### config.mk
export PLATFORM = asap7
export DESIGN_NAME = alu_reservation_station
export DESIGN_NICKNAME = d
export VERILOG_FILES = /design/src/rtl/alu_reservation_station.sv
export SDC_FILE = /design/constraint.sdc
export NUM_CORES = 1
export LEC_CHECK = 0
export BUFFER_PORTS_ARGS = -buffer_cell BUFx2_ASAP7_75t_R
export CORE_AREA = 0.8 0.8 25.7 25.9
export CORNER = BC
export CTS_BUF_LIST = BUFx2_ASAP7_75t_R
export CTS_CLUSTER_DIAMETER = 50
export DETAILED_ROUTE_END_ITERATION = 12
export DIE_AREA = 0 0 26.5 26.7
export HOLD_SLACK_MARGIN = 12.0
export PLACE_DENSITY = 0.7
export SETUP_SLACK_MARGIN = 40.0
export SYNTH_ARGS = -nofsm -noshare
export SYNTH_HDL_FRONTEND = slang
export SYNTH_SLANG_ARGS = --single-unit
### constraint.sdc
# times in ps, capacitances in fF
create_clock -name clock -period 270 [get_ports clock]
set_clock_uncertainty 10 [all_clocks]
set_input_delay 40.5 -clock clock [delete_from_list [all_inputs] [get_ports clock]]
set_output_delay 40.5 -clock clock [all_outputs]
set_load 0.5 [all_outputs]
### src/rtl/alu_reservation_station.sv
// ALU reservation station: buffers dispatched RV32I ALU ops,
// wakes operands from the CDB and issues the oldest ready op.
module alu_reservation_station #(
  parameter int ROB_ADDR_WIDTH = 4,
  parameter int RS_DEPTH       = 4
) (
  input  logic                      clock,
  input  logic                      reset,
  input  logic                      flush,
  input  logic                      dispatch_valid,
  input  logic [3:0]                dispatch_alu_op,
  input  logic [31:0]               dispatch_src1_value,
  input  logic                      dispatch_src1_ready,
  input  logic [ROB_ADDR_WIDTH-1:0] dispatch_src1_tag,
  input  logic [31:0]               dispatch_src2_value,
  input  logic                      dispatch_src2_ready,
  input  logic [ROB_ADDR_WIDTH-1:0] dispatch_src2_tag,
  input  logic [ROB_ADDR_WIDTH-1:0] dispatch_dest_tag,
  output logic                      rs_full,
  output logic [$clog2(RS_DEPTH):0] rs_count,
  input  logic                      cdb_valid,
  input  logic [ROB_ADDR_WIDTH-1:0] cdb_tag,
  input  logic [31:0]               cdb_value,
  output logic                      issue_valid,
  input  logic                      issue_ready,
  output logic [3:0]                issue_alu_op,
  output logic [31:0]               issue_src1_value,
  output logic [31:0]               issue_src2_value,
  output logic [ROB_ADDR_WIDTH-1:0] issue_dest_tag
);

  localparam int IW = $clog2(RS_DEPTH);
  localparam int CW = IW + 1;
  localparam int TW = ROB_ADDR_WIDTH;

  typedef struct packed {
    logic [3:0]    op;
    logic [31:0]   v1;
    logic          r1;
    logic [TW-1:0] t1;
    logic [31:0]   v2;
    logic          r2;
    logic [TW-1:0] t2;
    logic [TW-1:0] dest;
  } rs_entry_t;

  rs_entry_t           ent_q [RS_DEPTH];
  logic [RS_DEPTH-1:0] vld_q;
  // older_q[i][j] set means entry j was dispatched before entry i
  logic [RS_DEPTH-1:0] older_q [RS_DEPTH];
  logic [CW-1:0]       count_q;

  logic [RS_DEPTH-1:0] elig;
  logic [IW-1:0]       sel;
  logic [IW-1:0]       free_idx;
  logic                accept;
  logic                fire;
  rs_entry_t           new_ent;

  assign rs_count = count_q;
  assign rs_full  = (count_q == CW'(RS_DEPTH));
  assign accept   = dispatch_valid & ~rs_full;
  assign issue_valid = |elig;
  assign fire     = issue_valid & issue_ready;

  // Oldest eligible entry: eligible with no older eligible entry
  always_comb begin
    elig = '0;
    sel  = '0;
    for (int i = 0; i < RS_DEPTH; i++)
      elig[i] = vld_q[i] & ent_q[i].r1 & ent_q[i].r2;
    for (int i = 0; i < RS_DEPTH; i++)
      if (elig[i] && !(|(elig & older_q[i])))
        sel = IW'(i);
  end

  // Lowest-index free slot for an incoming dispatch
  always_comb begin
    free_idx = '0;
    for (int i = RS_DEPTH - 1; i >= 0; i--)
      if (!vld_q[i])
        free_idx = IW'(i);
  end

  // Incoming entry, including same-cycle CDB bypass per source
  always_comb begin
    new_ent      = '0;
    new_ent.op   = dispatch_alu_op;
    new_ent.t1   = dispatch_src1_tag;
    new_ent.t2   = dispatch_src2_tag;
    new_ent.dest = dispatch_dest_tag;
    new_ent.v1   = dispatch_src1_value;
    new_ent.r1   = dispatch_src1_ready;
    new_ent.v2   = dispatch_src2_value;
    new_ent.r2   = dispatch_src2_ready;
    if (!dispatch_src1_ready && cdb_valid &&
        cdb_tag == dispatch_src1_tag) begin
      new_ent.v1 = cdb_value;
      new_ent.r1 = 1'b1;
    end
    if (!dispatch_src2_ready && cdb_valid &&
        cdb_tag == dispatch_src2_tag) begin
      new_ent.v2 = cdb_value;
      new_ent.r2 = 1'b1;
    end
  end

  // Issue outputs follow the selected entry, zero when idle
  always_comb begin
    issue_alu_op     = '0;
    issue_src1_value = '0;
    issue_src2_value = '0;
    issue_dest_tag   = '0;
    if (issue_valid) begin
      issue_alu_op     = ent_q[sel].op;
      issue_src1_value = ent_q[sel].v1;
      issue_src2_value = ent_q[sel].v2;
      issue_dest_tag   = ent_q[sel].dest;
    end
  end

  // Entry state: reset/flush clear, wakeup, issue free, dispatch
  always_ff @(posedge clock) begin
    if (!reset) begin
      vld_q   <= '0;
      count_q <= '0;
      for (int i = 0; i < RS_DEPTH; i++) begin
        ent_q[i]   <= '0;
        older_q[i] <= '0;
      end
    end else if (flush) begin
      vld_q   <= '0;
      count_q <= '0;
    end else begin
      for (int i = 0; i < RS_DEPTH; i++) begin
        if (vld_q[i] && cdb_valid) begin
          if (!ent_q[i].r1 && ent_q[i].t1 == cdb_tag) begin
            ent_q[i].v1 <= cdb_value;
            ent_q[i].r1 <= 1'b1;
          end
          if (!ent_q[i].r2 && ent_q[i].t2 == cdb_tag) begin
            ent_q[i].v2 <= cdb_value;
            ent_q[i].r2 <= 1'b1;
          end
        end
      end
      if (fire)
        vld_q[sel] <= 1'b0;
      if (accept) begin
        vld_q[free_idx] <= 1'b1;
        ent_q[free_idx] <= new_ent;
        for (int i = 0; i < RS_DEPTH; i++) begin
          older_q[free_idx][i] <= (IW'(i) != free_idx);
          if (IW'(i) != free_idx)
            older_q[i][free_idx] <= 1'b0;
        end
      end
      count_q <= count_q + CW'(accept) - CW'(fire);
    end
  end

endmodule

==> results.json, run 1 <==
{
  "hpwl_microns": 5470,
  "ir_worst_vdd_mv": 3.99,
  "grt_usage_pct": 14.8,
  "slew-limit-headroom_pct": 63.1,
  "rr_worst_depth": 10,
  "start_util_pct": 44.6,
  "p_per_area_nw_per_um2": 11500,
  "clock-sinks": 347,
  "total_power_mw": 3.98,
  "synth.yosys.seq_area_share_pct": 36.8,
  "rsz0062_at_grt": "true",
  "ys_warn_count": 1,
  "grt_max_degree": 41,
  "leakage_nw": 240,
  "placed_cells": 2440,
  "cp_num_buf_inv": 2,
  "vias_per_cell": 8.52,
  "finalSetupViolCount": 73,
  "cp_data_arrival_time_ps": 313,
  "io_buffers": 200,
  "timing.final.crit_share_pct": 135,
  "pin_count": 201,
  "worstMarginPinSlew_ps": 118,
  "timing.rr.end": "ent_q[1][40]$_DFFE_PP_",
  "hold_path_depth": 7,
  "stdcell_area_sq_um": 346,
  "cp_slowest_cell": "DFFHQNx1",
  "fp.coreArea_sq_um": 617,
  "dr.first_iter.drc_count": 801,
  "fin_cells": 3096,
  "async_flop_share_pct": 0,
  "switchingPower_mw": 1.16,
  "rows": 92,
  "drt-pass1-iter-count": 5,
  "setup_tns_ps": -6449,
  "violations": "setup timing",
  "p_comb_share_pct": 18.7,
  "maxCapViolCount": 0,
  "min_period_ps": 363,
  "routed_wirelength_microns": 9280,
  "synth_top_area_share_pct": 36.8,
  "p_int_mw": 2.83,
  "hold_violations": 0,
  "synth_flop_cell": "DFFHQNx1",
  "gp_congestion": 0.601,
  "end_kind": "output pin",
  "crit_family": "compound AO/OA/AOI/OAI gates",
  "seqPwrFrac_pct": 50.5,
  "min-delay-start": "cdb_value[0]",
  "postPlaceCellArea_sq_um": 292,
  "ys_types": 46,
  "clkSlewWorstSetupHoldPaths_ps": 21,
  "cts_made_buffers": 61,
  "cp-start-kind": "flop",
  "max_freq_mhz": 2750,
  "hold_path_end": "ent_q[3][46]$_DFFE_PP_",
  "grt_pass1_vias": 23000,
  "max_stage_delay_ps": 43,
  "drive_above_1_share_pct": 50.2,
  "crit_required_ps": 220,
  "path_class": "flop to output pin",
  "synth_area_leader_cell": "DFFHQNx1",
  "syn_avg_cell_area_sq_um": 0.128,
  "timing.final.ws_setup_ps": -93.4,
  "dieWidth_microns": 26.5,
  "ant_nets": 0,
  "synth.area.top_cells": "DFFHQNx1 37%, AO21x1 7.4%, BUFx2 4.9%",
  "p_sw_share_pct": 29.0,
  "h-tree-depth": 2,
  "cts_tree": "built",
  "synth_nets": 2278,
  "cp_cell_sequence": "OR3x1 > OA22x2 > NAND2x2 > BUFx6f > AO21x1 > OAI21x1 > OA211x2 > BUFx3",
  "wl_per_cell_microns": 3.00,
  "insertion_delay_ps": 86,
  "fin_util_pct": 56.0,
  "grt_pass1_wl_microns": 13100,
  "finalMaxSlewViolations": 0,
  "pwr-share-clk_pct": 30.8,
  "diodes": 0,
  "grt.overflow.total": 0,
  "syn2layout_area_growth_pct": 25.6,
  "cts.path.max_buffers": 3,
  "route.detailed.drc": 0,
  "die_area_sq_um": 708,
  "reg2reg_slack_ps": 13,
  "cp_max_fo": 19,
  "ys_ff_latch": 347,
  "fin_nets": 2990,
  "min_path_type": "input pin to flop",
  "die_h_microns": 26.7,
  "netlist_instances": 2154,
  "syn-cell-area_sq_um": 275,
  "cts_root_buffer": "BUFx2",
  "worstReg2RegStart": "vld_q[1]$_SDFF_PP0_",
  "status": "finished with violations",
  "vias": 26400
}
==> state kept, by name (all words and copies together), names as in the netlist <==
signal,count
vld_q,4
rs_count,3
ent_q,328
older_q,12
==> synth_stat cells (2+ instances only) <==
library cell and instances:
DFFHQNx1 347, INVx1 269, AO21x1 233, BUFx2 186
AO21x2 115, OA21x2 115, OA211x2 110, OAI21x1 93
AND3x1 82, AO221x1 81, AO22x1 81, AND5x1 67
AO32x1 62, NOR2x1 43, NAND2x1 40, BUFx3 36
AOI22x1 34, XOR2x2 30, OR3x1 28, AO221x2 18
BUFx6f 13, AND4x1 12, AND2x2 11, OR2x2 7
BUFx4f 4, XNOR2x2 4, AO222x2 3, NAND3x1 3
OA22x2 3, AO211x2 2, AOI211x1 2, INVx2 2
NOR3x1 2, OA222x2 2, OR4x2 2, XOR2x1 2
==> per-layer routing <==
layer  share of wire (%)  wire length, microns  vias to the layer above  global-route usage [%]
M3                    48                  4420                     2950                    30.4
M1                     -                     -                     9289                       -
M2                    31                  2870                    13700                    33.4
M4                    18                  1670                      408                    4.95
M5                   3.4                   317                        4                    3.27
M6                     0                     0                        0                       0
M7                     0                     0                        -                       0
==> layout make-up <==
type | instances | area, sq um
Timing Repair Buffer | 891 | 75.4
Multi-Input combinational cell | 1293 | 144
Inverter | 272 | 12.1
Clock buffer | 86 | 6.27
Sequential cell | 347 | 101
Tap cell | 184 | 5.37
Fill cell | 2909 | 271
Clock inverter | 23 | 1.39
==> worst reg2reg max path, stage delays in order, from the launching register on <==
cell      delay (ps)
DFFHQNx1          45
BUFx3             20
BUFx12f           16
INVx6              8
AND3x1            20
AND2x2            17
AND4x2            32
BUFx6f            17
NOR2x2            19
BUFx3             24
AO222x2           28
==> worst max-delay path by stage <==
stage	slack [ps]	endpoint	startpoint	depth (start not counted)
after global placement	-7	issue_src1_value[29]	vld_q[2]$_SDFF_PP0_	8
after CTS	-93	issue_src1_value[4]	vld_q[2]$_SDFF_PP0_	8
after detailed placement	-7	issue_src1_value[30]	vld_q[2]$_SDFF_PP0_	8
after floorplan	14	issue_src1_value[0]	vld_q[2]$_SDFF_PP0_	7
after global routing	-104	issue_src2_value[17]	vld_q[2]$_SDFF_PP0_	8
final	-93	issue_src2_value[13]	vld_q[3]$_SDFF_PP0_	8
==> cells in the final DEF (no fill, tap or decap), types with 13 or more instances in the layout <==
| cell type | synthesis | routed |
|---|---|---|
| OA211x2 | 110 | 110 |
| NAND2x1 | 40 | 35 |
| NOR2x1 | 43 | 38 |
| AOI22x1 | 34 | 34 |
| DFFHQNx1 | 347 | 344 |
| OA21x2 | 115 | 115 |
| AO32x1 | 62 | 62 |
| AO21x2 | 115 | 116 |
| BUFx2 | 186 | 735 |
| AND3x1 | 82 | 79 |
| INVx1 | 269 | 268 |
| AND5x1 | 67 | 67 |
| BUFx12f | 1 | 13 |
| BUFx3 | 36 | 144 |
| BUFx6f | 13 | 70 |
| OAI21x1 | 93 | 93 |
| AO221x2 | 18 | 18 |
| OR3x1 | 28 | 24 |
| INVx2 | 2 | 23 |
| AO21x1 | 233 | 232 |
| XOR2x2 | 30 | 30 |
| AO221x1 | 81 | 81 |
| AO22x1 | 81 | 75 |
==> cells by family after synthesis <==
kind of cell	synth area share (%)
compound gates	39.1
xor+xnor	2.11
buf+inv	11.5
flops	36.8
simple gates	10.6
==> power groups by stage <==
stage / clock network (mW) / logic, mW / registers [mW]
2_1_floorplan: 0 / 0.422 / 2.08
3_3_place_gp: 0 / 0.535 / 2.09
3_5_place_dp: 0 / 0.539 / 2.09
4_1_cts: 1.21 / 0.697 / 2.01
5_1_grt: 1.29 / 0.763 / 2.01
6_report: 1.23 / 0.746 / 2.01
==> per-stage QoR <==
stage	setup WS, ps	hold slack [ps]
6_report	-93.4	19.3
5_1_grt	-104	12.3
4_1_cts	-93.1	12.0
3_5_place_dp	-7.29	24.9
3_3_place_gp	-6.80	25.2
2_1_floorplan	13.8	23.9
==> what timing repair did <==
action	CTS	global route
endpoints found under the setup margin	395	385
gates cloned	8	15
endpoints found under the hold margin	346	79
pin swaps	35	58
hold buffers	444	50
setup buffers	13	17
resized for setup	94	80
(Power assumes the default switching activity.)
==> inputs of run 2 (changes only) <==
--- a/config.mk
+++ b/config.mk
@@ -6,14 +6,14 @@
 export NUM_CORES = 1
 export LEC_CHECK = 0
 export BUFFER_PORTS_ARGS = -buffer_cell BUFx2_ASAP7_75t_R
-export CORE_AREA = 0.8 0.8 25.7 25.9
+export CORE_AREA = 0.8 0.8 23.3 23.5
 export CORNER = BC
 export CTS_BUF_LIST = BUFx2_ASAP7_75t_R
 export CTS_CLUSTER_DIAMETER = 50
 export DETAILED_ROUTE_END_ITERATION = 12
-export DIE_AREA = 0 0 26.5 26.7
+export DIE_AREA = 0 0 24.1 24.3
 export HOLD_SLACK_MARGIN = 12.0
-export PLACE_DENSITY = 0.7
+export PLACE_DENSITY = 0.81
 export SETUP_SLACK_MARGIN = 40.0
 export SYNTH_ARGS = -nofsm -noshare
 export SYNTH_HDL_FRONTEND = slang
==> constraint.sdc (replaced) <==
# times in ps, capacitances in fF
create_clock -name clock -period 420 [get_ports clock]
set_clock_uncertainty 10 [all_clocks]
set_input_delay 63 -clock clock [delete_from_list [all_inputs] [get_ports clock]]
set_output_delay 63 -clock clock [all_outputs]
set_load 0.5 [all_outputs]
==> results.json, run 2 (same netlist as run 1, synthesis figures left out) <==
{
  "stdcell_area_sq_um": 311,
  "status": "finished with violations",
  "leakage_nw": 212,
  "p_per_area_nw_per_um2": 7730,
  "dr.first_iter.drc_count": 916,
  "start_util_pct": 54.0,
  "grt_usage_pct": 17.1,
  "cts_made_buffers": 59,
  "mostFrequentLayoutCells": "545 x BUFx2, 345 x DFFHQNx1, 269 x INVx1, 233 x AO21x1",
  "vias_per_cell": 9.24,
  "max_freq_mhz": 2340,
  "dr_wl_m4_microns": 1800,
  "maxCapViolCount": 0,
  "pwr-share-clk_pct": 30.3,
  "ant_nets": 0,
  "fin_nets": 2641,
  "top_regs": "ent_q (328), older_q (12), vld_q (4)",
  "grt.overflow.total": 0,
  "min_period_ps": 427,
  "crit_required_ps": 347,
  "slew-limit-headroom_pct": 58.4,
  "drt-pass1-iter-count": 7,
  "die_h_microns": 24.3,
  "setup.worst_path.start": "vld_q[2]$_SDFF_PP0_",
  "diodes": 0,
  "layout_commonest_cell": "BUFx2",
  "endpoint": "issue_src1_value[1]",
  "wl_m2_microns": 2460,
  "rr_worst_depth": 8,
  "rows": 84,
  "switchingPower_mw": 0.678,
  "cts_tree": "built",
  "p_sw_share_pct": 28.2,
  "end_kind": "output pin",
  "ir_worst_vdd_mv": 2.10,
  "path_class": "flop to output pin",
  "finalMaxSlewViolations": 0,
  "gp_congestion": 0.600,
  "reg2reg_slack_ps": 91,
  "clock-sinks": 347,
  "cp_data_arrival_time_ps": 354,
  "regMostFlops": "ent_q",
  "die_area_sq_um": 586,
  "h-tree-depth": 2,
  "cts.path.max_buffers": 3,
  "fin_util_pct": 61.1,
  "pin_count": 201,
  "timing.rr.end": "ent_q[1][49]$_DFFE_PP_",
  "violations": "setup timing",
  "cp_max_fo": 46,
  "setup_tns_ps": -54.5,
  "postPlaceCellArea_sq_um": 280,
  "syn2layout_area_growth_pct": 13.1,
  "routed_wirelength_microns": 8670,
  "insertion_delay_ps": 87,
  "cts_root_buffer": "BUFx2",
  "min_path_type": "input pin to flop",
  "largest_reg_flops": 328,
  "dieWidth_microns": 24.1,
  "drive_above_1_share_pct": 42.0,
  "finalSetupViolCount": 11,
  "worstReg2RegStart": "vld_q[1]$_SDFF_PP0_",
  "hpwl_microns": 4750,
  "timing.final.ws_setup_ps": -6.62,
  "vias": 25100,
  "wl_per_cell_microns": 3.20,
  "clkSlewWorstSetupHoldPaths_ps": 20,
  "grt_pass1_wl_microns": 12600,
  "seqPwrFrac_pct": 53.8,
  "rsz0062_at_grt": "true",
  "grt_max_degree": 83,
  "cp-start-kind": "flop",
  "grt_pass1_vias": 22200,
  "p_comb_share_pct": 15.8,
  "worstMarginPinSlew_ps": 133,
  "p_int_mw": 1.73,
  "timing.final.crit_share_pct": 102,
  "fp.coreArea_sq_um": 509,
  "route.detailed.drc": 0,
  "dr_wl_m3_microns": 3970,
  "place_ws_ps": 65.0,
  "hold_violations": 0,
  "io_buffers": 200
}
==> run 2: layout make-up <==
| class | instances | area (sq um) |
|---|---|---|
| fill | 2443 | 198 |
| multi-input combinational | 1295 | 143 |
| sequential | 347 | 101 |
| clock inverter | 4 | 0.277 |
| timing repair buffer | 542 | 43.7 |
| tap | 168 | 4.90 |
| inverter | 272 | 12.0 |
| clock buffer | 84 | 6.12 |
==> run 2: stage by stage <==
step / instances / power (mW) / hold slack (ps)
2_1_floorplan: 2154 / 1.61 / 23.9
3_3_place_gp: 2327 / 1.66 / 24.9
3_5_place_dp: 2327 / 1.66 / 25.0
4_1_cts: 2642 / 2.37 / 12.0
5_1_grt: 2712 / 2.45 / 12.0
6_report: 2712 / 2.40 / 16.3
==> run 2: worst max-delay path, stage by stage (launching register included) <==
cell	delay [ps]
DFFHQNx2	45
OR3x2	30
AOI211x1	19
NAND2x1	16
BUFx10	23
OA211x2	57
OA211x2	25
BUFx2	15
==> run 2: worst min path at each step <==
stage	from	endpoint	depth (start not counted)
after floorplan	older_q[2][0]$_SDFFCE_PN0P_	older_q[2][0]$_SDFFCE_PN0P_	1
after global placement	older_q[1][0]$_SDFFCE_PN0P_	older_q[1][0]$_SDFFCE_PN0P_	1
after detailed placement	older_q[2][0]$_SDFFCE_PN0P_	older_q[2][0]$_SDFFCE_PN0P_	1
after CTS	cdb_value[10]	ent_q[2][56]$_DFFE_PP_	4
after global routing	cdb_value[13]	ent_q[2][59]$_DFFE_PP_	4
final	dispatch_src2_value[1]	ent_q[2][10]$_DFFE_PP_	4
==> run 2: power by group through the flow <==
stage                     clock (mW)  combinational, mW  sequential (mW)
final                          0.729              0.381             1.29
after global routing           0.762              0.389             1.29
after CTS                      0.714              0.359             1.29
after detailed placement           0              0.322             1.34
after global placement             0              0.319             1.34
after floorplan                    0              0.271             1.34
==> run 2: what timing repair did <==
| action | in CTS | in global routing |
|---|---|---|
| gates cloned | 8 | 2 |
| resized for setup | 66 | 12 |
| setup buffers | 21 | 3 |
| pin swaps | 6 | 2 |
| setup endpoints to repair | 73 | 72 |
| hold buffers | 198 | 65 |
| endpoints found under the hold margin | 331 | 105 |
==> run 2: metal layers <==
metal / up-vias / GRT usage, % / part of all wire, %
M5: 16 / 5.17 / 4.8
M3: 3243 / 33.4 / 46
M1: 8575 / - / -
M7: - / 0.0287 / 0.092
M2: 12700 / 38.1 / 28
M6: 2 / 0 / 0.10
M4: 532 / 7.43 / 21
